===== config.mk =====
export PLATFORM = ihp-sg13g2
export DESIGN_NAME = wb_loopback_responder
export DESIGN_NICKNAME = d
export VERILOG_FILES = /design/src/rtl/wb_loopback_responder.sv
export SDC_FILE = /design/constraint.sdc
export NUM_CORES = 1
export LEC_CHECK = 0
export ABC_AREA = 1
export BUFFER_PORTS_ARGS = -buffer_cell sg13g2_buf_2
export CAP_MARGIN = 15
export CORE_MARGIN = 20
export CORE_UTILIZATION = 48
export CTS_CLUSTER_SIZE = 8
export DETAILED_ROUTE_END_ITERATION = 10
export PLACE_DENSITY_LB_ADDON = 0.12
export SLEW_MARGIN = 40
export SYNTH_ARGS = -nofsm -noshare
export SYNTH_HDL_FRONTEND = slang
export SYNTH_SLANG_ARGS = --single-unit

===== constraint.sdc =====
create_clock -name clk_i -period 1.9 [get_ports clk_i]
set_input_delay 0.095 -clock clk_i [delete_from_list [all_inputs] [get_ports clk_i]]
set_output_delay 0.095 -clock clk_i [all_outputs]
set_load 0.05 [all_outputs]

===== src/rtl/wb_loopback_responder.sv =====
// wb_loopback_responder: Wishbone classic-cycle responder with a byte-wide loopback FIFO register map
//
// Ports:
//   clk_i, rst_n_i          clock (rising edge) and asynchronous active-low reset
//   cyc_i, stb_i, we_i      Wishbone cycle, strobe and write enable
//   adr_i [ADDR_WIDTH]      register address (0 CTRL, 1 DATA, 2 STAT, 3 IRQ)
//   dat_i [DATA_WIDTH]      write data
//   dat_o [DATA_WIDTH]      read data, non-zero only alongside ack_o
//   ack_o                   one-cycle transfer acknowledge
//   err_o                   error termination, present only when WB_RESP_ERR_EN is defined
//   irq_o                   registered level interrupt
//
// Build option: define WB_RESP_ERR_EN to terminate overflowing writes and
// underflowing reads with err_o instead of ack_o.
module wb_loopback_responder #(
    parameter int DATA_WIDTH = 8,
    parameter int ADDR_WIDTH = 2,
    parameter int FIFO_DEPTH = 8
) (
    input  logic                  clk_i,
    input  logic                  rst_n_i,
    input  logic                  cyc_i,
    input  logic                  stb_i,
    input  logic                  we_i,
    input  logic [ADDR_WIDTH-1:0] adr_i,
    input  logic [DATA_WIDTH-1:0] dat_i,
    output logic [DATA_WIDTH-1:0] dat_o,
    output logic                  ack_o,
`ifdef WB_RESP_ERR_EN
    output logic                  err_o,
`endif
    output logic                  irq_o
);
    localparam int PW = $clog2(FIFO_DEPTH);
    localparam int CW = $clog2(FIFO_DEPTH) + 1;

    typedef enum logic [1:0] {S_IDLE, S_WAIT, S_ACK} state_t;

    state_t                state_q;
    logic [3:0]            cnt_q;
    logic [ADDR_WIDTH-1:0] adr_q;
    logic                  we_q;
    logic [DATA_WIDTH-1:0] wdat_q;
    logic [DATA_WIDTH-1:0] mem [FIFO_DEPTH];
    logic [PW-1:0]         wp_q, rp_q;
    logic [CW-1:0]         count_q;
    logic                  ovf_q, unf_q;
    logic                  en_q, ie_q;
    logic [3:0]            wait_q;
    logic                  ack_q, irq_q;
    logic [DATA_WIDTH-1:0] dat_q;
`ifdef WB_RESP_ERR_EN
    logic                  err_q;
`endif

    logic                  empty_d, full_d, acc_d, data_d;
    logic                  push_d, pop_d, ovf_set_d, unf_set_d;
    logic                  stat_wr_d, ctrl_wr_d, done_d;
    logic [DATA_WIDTH-1:0] stat_d, ctrl_d, rdata_d;

    always_comb begin
        empty_d   = count_q == '0;
        full_d    = count_q == CW'(FIFO_DEPTH);
        acc_d     = state_q == S_ACK;
        // DATA accesses only have an effect while EN is set
        data_d    = acc_d && adr_q == ADDR_WIDTH'(1) && en_q;
        push_d    = data_d && we_q && !full_d;
        pop_d     = data_d && !we_q && !empty_d;
        ovf_set_d = data_d && we_q && full_d;
        unf_set_d = data_d && !we_q && empty_d;
        stat_wr_d = acc_d && we_q && adr_q == ADDR_WIDTH'(2);
        ctrl_wr_d = acc_d && we_q && adr_q == ADDR_WIDTH'(0);
        stat_d    = DATA_WIDTH'({empty_d, full_d, ovf_q, unf_q, 4'(count_q)});
        ctrl_d    = DATA_WIDTH'({en_q, ie_q, 2'b00, wait_q});
        rdata_d   = adr_q == ADDR_WIDTH'(0) ? ctrl_d :
                    adr_q == ADDR_WIDTH'(1) ? (pop_d ? mem[rp_q] : '0) :
                    adr_q == ADDR_WIDTH'(2) ? stat_d :
                    adr_q == ADDR_WIDTH'(3) ? DATA_WIDTH'(irq_q) : '0;
        // a termination still on the bus keeps IDLE from restarting the same access
`ifdef WB_RESP_ERR_EN
        done_d    = ack_q || err_q;
`else
        done_d    = ack_q;
`endif
    end

    always_ff @(posedge clk_i) begin
        if (push_d) mem[wp_q] <= wdat_q;
    end

    always_ff @(posedge clk_i or negedge rst_n_i) begin
        if (!rst_n_i) begin
            state_q <= S_IDLE;
            cnt_q   <= '0;
            adr_q   <= '0;
            we_q    <= 1'b0;
            wdat_q  <= '0;
            wp_q    <= '0;
            rp_q    <= '0;
            count_q <= '0;
            ovf_q   <= 1'b0;
            unf_q   <= 1'b0;
            en_q    <= 1'b0;
            ie_q    <= 1'b0;
            wait_q  <= '0;
            ack_q   <= 1'b0;
            irq_q   <= 1'b0;
            dat_q   <= '0;
`ifdef WB_RESP_ERR_EN
            err_q   <= 1'b0;
`endif
        end else begin
            ack_q   <= 1'b0;
            dat_q   <= '0;
`ifdef WB_RESP_ERR_EN
            err_q   <= 1'b0;
`endif
            irq_q   <= ie_q && en_q && (!empty_d || ovf_q || unf_q);
            wp_q    <= wp_q + PW'(push_d);
            rp_q    <= rp_q + PW'(pop_d);
            count_q <= count_q + CW'(push_d) - CW'(pop_d);
            // a new set outranks a simultaneous write-1-to-clear
            ovf_q   <= ovf_set_d || (ovf_q && !(stat_wr_d && wdat_q[5]));
            unf_q   <= unf_set_d || (unf_q && !(stat_wr_d && wdat_q[4]));
            if (ctrl_wr_d) begin
                en_q   <= wdat_q[7];
                ie_q   <= wdat_q[6];
                wait_q <= wdat_q[3:0];
            end
            case (state_q)
                S_IDLE: begin
                    if (cyc_i && stb_i && !done_d) begin
                        adr_q   <= adr_i;
                        we_q    <= we_i;
                        wdat_q  <= dat_i;
                        cnt_q   <= wait_q;
                        state_q <= wait_q == 4'd0 ? S_ACK : S_WAIT;
                    end
                end
                S_WAIT: begin
                    cnt_q   <= cnt_q - 4'd1;
                    state_q <= !(cyc_i && stb_i) ? S_IDLE : cnt_q == 4'd1 ? S_ACK : S_WAIT;
                end
                S_ACK: begin
                    state_q <= S_IDLE;
                    dat_q   <= we_q ? '0 : rdata_d;
`ifdef WB_RESP_ERR_EN
                    err_q   <= ovf_set_d || unf_set_d;
                    ack_q   <= !(ovf_set_d || unf_set_d);
`else
                    ack_q   <= 1'b1;
`endif
                end
                default: state_q <= S_IDLE;
            endcase
        end
    end

    assign dat_o = dat_q;
    assign ack_o = ack_q;
    assign irq_o = irq_q;
`ifdef WB_RESP_ERR_EN
    assign err_o = err_q;
`endif

endmodule


==> key figures, run 1 <==
Routing
  – WL per Instance: 23.36 µm
  – Metal3 wire len: 7698 µm
  – Metal4 Wirelength: 515 µm
  – DRC violations left: 0
  – DR pass1 iterations: 4
  – Final ANT Viol Nets: 0
  – Vias per cell: 5.804
  – Vias: 4,138
  – 1st-iter DRT viols: 158
  – WL Metal2: between 8000 and 9000 µm
  – Post-Route WL: 16,650 µm

Timing
  – Worst slew pin tran: 0.3119 ns
  – Final Hold Viols: 0
  – Clk_skew: about 0.0043 ns
  – Max-fanout violation count: 1
  – # setup viols final: 0
  – Slew HR: 87.56%
  – Final WS setup: 0.5212 ns
  – Period minus WS final: 1.379 ns
  – F_max: 725.3 MHz
  – Tcrit/Tclk final: 72.57%
  – Final setup TNS: 0 ns
  – Fin. max-slew vios: 0
  – Unrepaired setup endpoints after global routing: no

Critical path
  – Worst path required time: between 2 and 2.5 ns
  – Critical path type: register to register
  – CP cell instances: nor2_1 > nand3_1 > nand2_2 > inv_4 > nand3_1 > buf_1 > buf_1 > nand2_1 > o21ai_1
  – R2r startpoint: count_q[2]$_DFF_PN0_
  – Crit path max-delay cell type: dfrbpq_1
  – FF-to-FF End: mem[0][7]$_DFFE_PP_
  – Max incr delay on CP: 0.23 ns
  – WP data arrival: around 1.6 ns
  – Startpoint type of the worst setup path: register
  – Largest fanout on the critical path: 8
  – CP Capture Type: register
  – Worst R2R Setup Slack: 0.52 ns
  – Worst reg-to-reg path cell count: 9

Min path
  – Min-Delay Path Class: input pin to register
  – Hold Path Origin: stb_i
  – Worst hold path depth: 4
  – Hold Path Sink: state_q[0]$_DFFE_PN0P_

Yosys
  – Yosys Warn Count: 1
  – Yosys reg bits: 109
  – Primary FF master, synth: dfrbpq_1
  – Post-synthesis cell count: 564
  – Post-Syn Area: 0.009241 mm²
  – Synth top area cells: dfrbpq_1 (58%), o21ai_1 (9.7%), nand2_1 (7.1%)
  – Dominant cell type by area after synthesis: dfrbpq_1
  – Count leader, synth: dfrbpq_1
  – Register area share after synthesis: between 50 and 60%
  – Synth top cells by count: dfrbpq_1 (109), o21ai_1 (99), nand2_1 (90)
  – Area share of the largest cell type after synthesis: between 50% and 60%
  – Syn Area/Cell: 16.38 µm²
  – Yosys cell types: 28

Floorplan
  – FP Rows: 35
  – Initial core utilization: 50.53%
  – DIE AREA: 0.03195 mm²
  – Horiz. Die Dim: 178.8 µm
  – Num ports: 25
  – Die height: 178.8 µm
  – Tap cells: 0
  – Core area: 0.01829 mm²

Placed design
  – Placed cells: 679
  – Post-DP HPWL: 12,850 µm
  – Port bufs: 24
  – Gp weighted congestion: 0.5072
  – Pre-CTS WS: 0.5703 ns

Cells and area
  – Fin nets: 727
  – Syn-to-layout area delta: 15.67%
  – Fin cells: 713
  – # diodes: 0
  – Share of layout cells above drive strength 1: 8.696%

Global routing
  – Pin count of the biggest net entering global routing: 17
  – Vias in the first global route: 4,213
  – First-pass GRT wire length: 26,390 µm
  – Initial antenna violation count: 0
  – Tot GR Track Use: 7.268%
  – Total grt overflow: 0

Pwr
  – Total power: 6.012 mW
  – Pleak: ~520 nW
  – Cell Pwr Density: approximately 560 mW/mm²
  – Max VDD drop: about 33 mV

Outcome
  – Status: finished, violations left
  – Failing checks: fanout limit

Clocking
  – CTS Buf Count: 17
  – Htree depth: 4
  – Root cell of the clock tree: buf_4
  – CTS tree: done
  – Post-CTS setup buffers: 0
  – Skew-Pair Late Insertion Delay: 0.34 ns
  – Worst-path clk slew: roughly 0.04 ns
  – Clk sinks: 109
  – Max Buffers Root-to-Sink: 2

Flow run
  – Max Cap Viol: 0
==> flip-flops by register name (all words and copies together) (netlist names) <==
register	count
wait_q	4
adr_q	2
rp_q	3
cnt_q	4
mem	64
unf_q	1
ack_o	1
state_q	2
dat_o	8
we_q	1
ovf_q	1
wdat_q	8
ie_q	1
en_q	1
irq_o	1
count_q	4
wp_q	3
==> what timing repair did <==
item | CTS | global route
endpoints found under the hold margin | 16 | 0
setup endpoints to repair | 0 | 0
resized for setup | 0 | 0
hold buffers | 14 | 0
==> layout by cell type (no fill, tap or decap), types with 6 or more instances in the layout <==
cell type,Yosys,layout
dlygate4sd3_1,0,14
dfrbpq_1,109,109
a21oi_1,38,38
nor2_1,25,25
buf_2,5,27
nand2b_1,39,39
a22oi_1,6,6
inv_1,46,49
nand2_2,10,10
o21ai_1,99,99
nand3_1,50,50
nand2_1,90,90
xnor2_1,8,8
buf_1,15,50
tiehi,1,64
buf_8,3,16
==> power breakdown <==
part | switching, mW | internal, mW
Clock | 0.530 | 0.641
Sequential | 0.186 | 3.63
Combinational | 0.676 | 0.346
Total | 1.39 | 4.62
==> critical path: cells and delay by family (launching register included) <==
kind,cells,cell delay [ns]
buffers and inverters,3,0.42
AO/OA/AOI/OAI,1,0.06
flip-flops,1,0.23
AND/OR/NAND/NOR,5,0.54
==> metrics by stage <==
step / instance area [µm²] / hold slack [ns] / utilization, %
floorplan: 9698 / 0.1920 / -
global placement: 10050 / 0.2713 / 54.96
detailed placement: 10050 / 0.2748 / 54.96
CTS: 10690 / 0.01942 / 58.44
global route: 10690 / 0.03094 / 58.44
finish: 10690 / 0.03702 / 58.44
==> final cells by class <==
type	count	area (µm²)
Multi-Input combinational cell	380	3364
Tie cell	64	464.5
Clock inverter	3	16.33
Inverter	49	275.8
Fill cell	991	7601
Clock buffer	17	391.9
Timing Repair Buffer	91	836.4
Sequential cell	109	5340
==> how the worst max path moves through the flow <==
stage | start | endpoint | slack, ns | depth (start not counted)
after global placement | state_q[0]$_DFFE_PN0P_ | mem[7][3]$_DFFE_PP_ | 0.63 | 10
after global routing | count_q[2]$_DFF_PN0_ | mem[0][7]$_DFFE_PP_ | 0.39 | 9
after floorplan | adr_q[0]$_DFFE_PN0P_ | mem[7][6]$_DFFE_PP_ | 0.74 | 11
final | count_q[2]$_DFF_PN0_ | mem[0][7]$_DFFE_PP_ | 0.52 | 9
after detailed placement | count_q[2]$_DFF_PN0_ | mem[0][7]$_DFFE_PP_ | 0.57 | 9
after CTS | count_q[2]$_DFF_PN0_ | mem[0][7]$_DFFE_PP_ | 0.54 | 9
==> per-layer routing <==
metal | global-route usage (%) | vias up | share of wire (%)
Metal5 | 0 | - | 0
Metal4 | 0 | 0 | 3.1
Metal3 | 11.90 | 80 | 46
Metal2 | 17.82 | 1876 | 51
Metal1 | - | 2182 | -
==> kinds of logic (layout without fill, tap and decap cells) <==
| group | count (synthesis) | after routing | share of synthesized area [%] |
|---|---|---|---|
| buffers and inverters | 74 | 160 | 5.734 |
| multiplexers | 1 | 1 | 0.1964 |
| flip-flops | 109 | 109 | 57.79 |
| XOR/XNOR | 11 | 11 | 1.728 |
| AO/OA/AOI/OAI | 144 | 144 | 14.31 |
| other | 1 | 64 | 0.07854 |
| AND/OR/NAND/NOR | 224 | 224 | 20.17 |
No activity file was read; power rests on OpenSTA's default activity.
==> inputs of run 2 (changes only) <==
ABC_AREA = 0   (was 1)
clock period = 1.4 ns   (was 1.9 ns; I/O delays follow)
==> run 2 against run 1 <==
Against the previous run: the flow still finishes with violations (fanout limit); first-iteration DRC count fell by 12%; combinational power is 40% higher; register-to-register slack worse by 0.41 ns; clock power is 120% higher; core utilization fell by 0.40 points; global-route usage is 0.82 points lower; worst hold slack improved by 0.19 ns; clock skew grew 0.011 ns; wire length shrank 8.8%; critical path type unchanged; critical endpoint is now mem[5][1]$_DFFE_PP_.
==> key figures, run 2 <==
Timing
  – Period minus WS final: 1.290 ns
  – Final setup TNS: 0 ns
  – Final WS setup: 0.1102 ns
  – Clk_skew: 0.01527 ns
  – Fin. max-slew vios: 0
  – Final Hold Viols: 0
  – Worst slew pin tran: 0.3278 ns
  – Unrepaired setup endpoints after global routing: no
  – # setup viols final: 0
  – Slew HR: 86.93%
  – Max-fanout violation count: 1
  – F_max: between 700 and 800 MHz
  – Tcrit/Tclk final: 92.13%

Routing
  – WL per Instance: 28.18 µm
  – Vias per cell: 6.186
  – Post-Route WL: 15,190 µm
  – DRC violations left: 0
  – Final ANT Viol Nets: 0
  – Vias: 3,334
  – DR pass1 iterations: 4
  – 1st-iter DRT viols: about 140

Cells and area
  – # diodes: 0
  – Core Util, Final: between 50 and 60%
  – Fin nets: approximately 550
  – Largest Register: mem
  – Post-route cell area: 0.01115 mm²
  – Syn-to-layout area delta: 16.32%
  – Register area: roughly 0.0053 mm²
  – Layout fillers: roughly 970
  – Max reg flops: 64
  – Most frequent cells in the layout: dfrbpq_1 (109), mux2_1 (93), tiehi (64), buf_1 (40), buf_2 (36)
  – Most common cell after layout, fill and taps aside: dfrbpq_1
  – Multi-input logic area: 0.003660 mm²
  – Share of layout cells above drive strength 1: 11.50%

Flow run
  – Max Cap Viol: 0

Critical path
  – WP data arrival: 1.47 ns
  – Worst R2R Setup Slack: 0.11 ns
  – Max incr delay on CP: 0.22 ns
  – FF-to-FF End: mem[5][1]$_DFFE_PP_
  – Startpoint type of the worst setup path: register
  – Worst path required time: 1.58 ns
  – CP delay by family, top: simple AND/OR/NAND/NOR gates
  – Critical path type: register to register
  – CP cell instances: nand3b_1 > nor2_2 > nand4_1 > buf_1 > mux2_1
  – CP Capture Type: register
  – CP bufs+invs: 1
  – R2r startpoint: state_q[1]$_DFFE_PN0P_
  – Largest fanout on the critical path: 7
  – Worst reg-to-reg path cell count: 5
  – Crit path max-delay cell type: dfrbpq_1

Global routing
  – Pin count of the biggest net entering global routing: 17
  – Initial antenna violation count: 0
  – Tot GR Track Use: ~6.5%
  – Total grt overflow: 0
  – Vias in the first global route: 3,577
  – First-pass GRT wire length: about 24,000 µm

Clocking
  – Max Buffers Root-to-Sink: 2
  – Skew-Pair Late Insertion Delay: 0.31 ns
  – CTS-repair resized insts: 0
  – Clk sinks: 109
  – Post-CTS setup buffers: 0
  – CTS tree: done
  – CTS Buf Count: 17
  – Worst-path clk slew: 0.03 ns
  – Hold-fix buffers, CTS: 14
  – Root cell of the clock tree: buf_8
  – Htree depth: 4

Yosys
  – Count leader, synth: dfrbpq_1
  – Synth top cells by count: dfrbpq_1 (109), mux2_1 (93), buf_1 (17)
  – Register area share after synthesis: 55.73%
  – Primary FF master, synth: dfrbpq_1
  – Synth top area cells: dfrbpq_1 (56%), mux2_1 (18%), mux4_1 (6.0%)
  – Area share of the largest cell type after synthesis: approximately 56%
  – Post-Syn Area: ~0.0096 mm²
  – Yosys reg bits: 109
  – Post-synthesis cell count: between 400 and 500
  – Syn Area/Cell: around 24 µm²
  – Dominant cell type by area after synthesis: dfrbpq_1
  – Yosys cell types: 36
  – Yosys Warn Count: 1

Outcome
  – Failing checks: fanout limit
  – Status: finished, violations left

Pwr
  – Max VDD drop: 12.12 mV
  – Internal: about 7.2 mW
  – Pleak: 575.9 nW
  – Sequential Power Share: 55.8%
  – Clk pwr share: 28.4%
  – Sw frac: 20.21%
  – Net Sw Power: 1.833 mW
  – Cell Pwr Density: 814.0 mW/mm²
  – Logic gate share of total power: 15.8%

Min path
  – Hold Path Origin: stb_i
  – Min-Delay Path Class: input pin to register
  – Hold Path Sink: cnt_q[0]$_DFFE_PN0P_
  – Worst hold path depth: 5

Placed design
  – Post-DP HPWL: roughly 11,000 µm
  – Port bufs: 24
  – Post-DP Area: 0.01015 mm²
  – Pre-CTS WS: 0.1257 ns
  – Gp weighted congestion: approximately 0.48

Floorplan
  – Core area: 0.01920 mm²
  – Die height: 181.3 µm
  – Tap cells: 0
  – Horiz. Die Dim: 181.3 µm
  – Num ports: 25
  – Initial core utilization: between 40% and 50%
  – FP Rows: 36
  – DIE AREA: 0.03286 mm²
[run 2: power groups by stage]
stage	clock network (mW)	logic (mW)	registers, mW
6_report	2.58	1.43	5.06
5_1_grt	2.74	1.57	5.11
3_3_place_gp	0	1.39	5.10
2_1_floorplan	0	1.25	5.00
4_1_cts	2.62	1.43	5.06
3_5_place_dp	0	1.39	5.10
[run 2: cell type report]
cell class | instances | area share [%]
clock buffer | 17 | 6.723
clock inverter | 3 | 0.1465
inverter | 13 | 0.6349
multi-input combinational | 243 | 32.83
sequential | 109 | 47.91
tie | 64 | 4.167
timing repair buffer | 90 | 7.586
[run 2: stage by stage]
stage / std cells / hold WS [ns] / total power [mW]
5_1_grt: 539 / 0.2544 / 9.416
3_5_place_dp: 505 / 0.2475 / 6.497
6_report: 539 / 0.2312 / 9.073
2_1_floorplan: 466 / 0.1656 / 6.244
4_1_cts: 539 / 0.2135 / 9.116
3_3_place_gp: 505 / 0.2361 / 6.483
[run 2: worst max path at each step]
stage / from / end / slack, ns / cells past startpoint
3_3_place_gp: state_q[1]$_DFFE_PN0P_ / mem[3][1]$_DFFE_PP_ / 0.17 / 5
4_1_cts: state_q[1]$_DFFE_PN0P_ / mem[5][1]$_DFFE_PP_ / 0.11 / 5
2_1_floorplan: ack_o$_DFF_PN0_ / adr_q[1]$_DFFE_PN0P_ / 0.21 / 5
6_report: state_q[1]$_DFFE_PN0P_ / mem[5][1]$_DFFE_PP_ / 0.11 / 5
5_1_grt: adr_q[1]$_DFFE_PN0P_ / mem[5][2]$_DFFE_PP_ / 0.004 / 5
3_5_place_dp: state_q[1]$_DFFE_PN0P_ / mem[5][1]$_DFFE_PP_ / 0.13 / 5
[run 2: cell families (layout without fill, tap and decap cells)]
group           Yosys count  in the layout  share of synthesized area (%)
other cells               1             64                        0.07575
mux                     108            108                          23.58
compound gates           40             40                          4.126
simple gates             87             87                          9.279
buf+inv                  50            123                          6.003
xor+xnor                  8              8                          1.212
flops                   109            109                          55.73
[run 2: metal layers]
metal	track usage [%]	wire [µm]	up-vias
Metal1	-	-	1749
Metal2	15.47	7905	1546
Metal3	10.84	7107	39
Metal4	0	177	0
Metal5	0	0	-
[run 2: tightest hold or removal path, cell delays in order]
cell	delay, ns
buf_2	0.06
nand3b_1	0.06
buf_1	0.14
o21ai_1	0.08
a22oi_1	0.05
==> inputs of run 3 (changes only) <==
--- a/config.mk
+++ b/config.mk
@@ -8,3 +8,2 @@
 export ABC_AREA = 0
-export BUFFER_PORTS_ARGS = -buffer_cell sg13g2_buf_2
 export CAP_MARGIN = 15
@@ -14,2 +13,3 @@
 export DETAILED_ROUTE_END_ITERATION = 10
+export DONT_BUFFER_PORTS = 1
 export PLACE_DENSITY_LB_ADDON = 0.12
==> constraint.sdc (replaced) <==
create_clock -name clk_i -period 1.4 [get_ports clk_i]
set_input_delay 0.42 -clock clk_i [delete_from_list [all_inputs] [get_ports clk_i]]
set_output_delay 0.42 -clock clk_i [all_outputs]
set_load 0.05 [all_outputs]
==> run 3 against run 2 <==
Against the previous run: the flow still finishes with violations (fanout limit); via count shrank 4.2%; maximum frequency grew 3.8%; design area shrank 3.7%; critical path depth is the same; highest routed layer unchanged; core utilization shrank 2.1 points; first-iteration DRC count grew 36%; critical path type unchanged.
==> key figures, run 3 (synthesis gave the netlist of run 2 again) <==
Outcome
  – Status: finished, violations left
  – Failing checks: fanout limit

Clocking
  – Worst-path clk slew: ~0.03 ns
  – Skew-Pair Late Insertion Delay: 0.29 ns
  – CTS tree: done
  – Root cell of the clock tree: buf_8
  – Hold-fix buffers, CTS: 0
  – Htree depth: 4
  – Clk sinks: 109
  – CTS Buf Count: 17
  – Max Buffers Root-to-Sink: 2

Cells and area
  – # diodes: 0
  – Max reg flops: between 60 and 70
  – Register area: about 0.0053 mm²
  – Layout fillers: roughly 960
  – Multi-input logic area: about 0.0037 mm²
  – Fin cells: 494
  – Most common cell after layout, fill and taps aside: dfrbpq_1
  – Fin nets: just over 500
  – Most frequent cells in the layout: dfrbpq_1 (109), mux2_1 (93), tiehi (64), buf_1 (30)
  – Syn-to-layout area delta: 12.04%
  – Post-route cell area: 0.01074 mm²
  – Largest Register: mem
  – Share of layout cells above drive strength 1: 8.300%

Timing
  – Fin. max-slew vios: 0
  – Final Hold Viols: 0
  – Slew HR: 87.35%
  – Period minus WS final: roughly 1.2 ns
  – Max-fanout violation count: 1
  – Final WS setup: 0.1575 ns
  – Hold slack: 0.2243 ns
  – Final setup TNS: 0 ns
  – Tcrit/Tclk final: 88.75%
  – Unrepaired setup endpoints after global routing: no
  – # setup viols final: 0
  – Worst slew pin tran: approximately 0.32 ns
  – F_max: 804.8 MHz
  – Clk_skew: 0.005616 ns

Pwr
  – Net Sw Power: 1.819 mW
  – Max VDD drop: between 9 and 10 mV
  – Cell Pwr Density: 840.9 mW/mm²
  – Internal: 7.208 mW
  – Sequential Power Share: 56.5%
  – Logic gate share of total power: 14.8%
  – Sw frac: 20.15%
  – Clk pwr share: 28.7%
  – Pleak: 599.4 nW

Floorplan
  – Core area: just under 0.02 mm²
  – Tap cells: 0
  – Die height: 181.3 µm
  – Initial core utilization: 49.90%
  – Num ports: 25
  – FP Rows: 36
  – Horiz. Die Dim: 181.3 µm
  – DIE AREA: ~0.033 mm²

Routing
  – Post-Route WL: approximately 15,000 µm
  – DRC violations left: 0
  – Vias per cell: 6.466
  – WL per Instance: 30.99 µm
  – 1st-iter DRT viols: 189
  – Vias: 3,194
  – DR pass1 iterations: 4
  – Final ANT Viol Nets: 0

Min path
  – Min-Delay Path Class: input pin to async pin

Critical path
  – Startpoint type of the worst setup path: register
  – Worst path required time: about 1.6 ns
  – Critical path type: register to register
  – WP data arrival: between 1 and 1.5 ns
  – Largest fanout on the critical path: 8
  – CP Capture Type: register

Global routing
  – Vias in the first global route: 3,481
  – Pin count of the biggest net entering global routing: 46
  – First-pass GRT wire length: about 24,000 µm
  – Initial antenna violation count: 0
  – Total grt overflow: 0
  – Tot GR Track Use: 6.460%

Placed design
  – Placed cells: 473
  – Post-DP Area: 0.009954 mm²
  – Pre-CTS WS: around 0.11 ns
  – Post-DP HPWL: roughly 11,000 µm
  – Gp weighted congestion: 0.4771
  – Port bufs: 0

Flow run
  – Max Cap Viol: 0
[run 3: cell count changes in the layout (fill, tap and decap cells not counted)]
cell,change
buf_2,-31
buf_4,+7
dlygate4sd3_1,-14
buf_8,+3
buf_1,-10
[run 3: what timing repair did]
item	CTS	global route
hold endpoints to repair	0	0
endpoints found under the setup margin	0	6
gates resized for setup	0	1
setup buffers	0	1
[run 3: critical path, stage by stage, from the launching register on]
cell and delay, ns:
dfrbpq_1 0.22, nand3b_1 0.19, nor2_2 0.18, and4_1 0.19, buf_4 0.15, mux2_1 0.18
[run 3: final cells by class]
type | instances | area share (%)
Clock buffer | 17 | 6.980
Timing Repair Buffer | 45 | 4.056
Tie cell | 64 | 4.327
Inverter | 13 | 0.6591
Sequential cell | 109 | 49.74
Multi-Input combinational cell | 243 | 34.09
Clock inverter | 3 | 0.1521
[run 3: final timing paths]
check                                      start              endpoint  slack (ns)  depth (start not counted)
max in group asynchronous                rst_n_i  cnt_q[0]$_DFFE_PN0P_        1.13                          0
worst max-delay path            en_q$_DFFE_PN0P_   mem[0][6]$_DFFE_PP_        0.16                          5
min in group clk_i                          we_i      we_q$_DFFE_PN0P_        0.24                          2
worst max register to register  en_q$_DFFE_PN0P_   mem[0][6]$_DFFE_PP_        0.16                          5
worst min-delay path                     rst_n_i  count_q[3]$_DFF_PN0_        0.22                          0
worst min register to register  ie_q$_DFFE_PN0P_       irq_o$_DFF_PN0_        0.30                          2
[run 3: power by group through the flow]
stage / combinational (mW) / clock, mW / sequential, mW
2_1_floorplan: 1.25 / 0 / 5.00
3_3_place_gp: 1.30 / 0 / 5.14
3_5_place_dp: 1.32 / 0 / 5.15
4_1_cts: 1.33 / 2.64 / 5.11
5_1_grt: 1.47 / 2.73 / 5.15
6_report: 1.34 / 2.59 / 5.10
[run 3: stage by stage]
stage	utilization [%]	power [mW]
after floorplan	-	6.244
after CTS	55.82	9.082
after global routing	55.91	9.356
after detailed placement	51.83	6.474
after global placement	51.83	6.447
final	55.91	9.028
[run 3: per-layer routing]
metal / vias to the layer above / wire length (µm) / share of wire (%) / GRT usage [%]
Metal4: 0 / 367 / 2.4 / 0.09492
Metal1: 1660 / - / - / -
Metal5: - / 0 / 0 / 0
Metal3: 57 / 6800 / 44 / 10.24
Metal2: 1477 / 8141 / 53 / 16.20
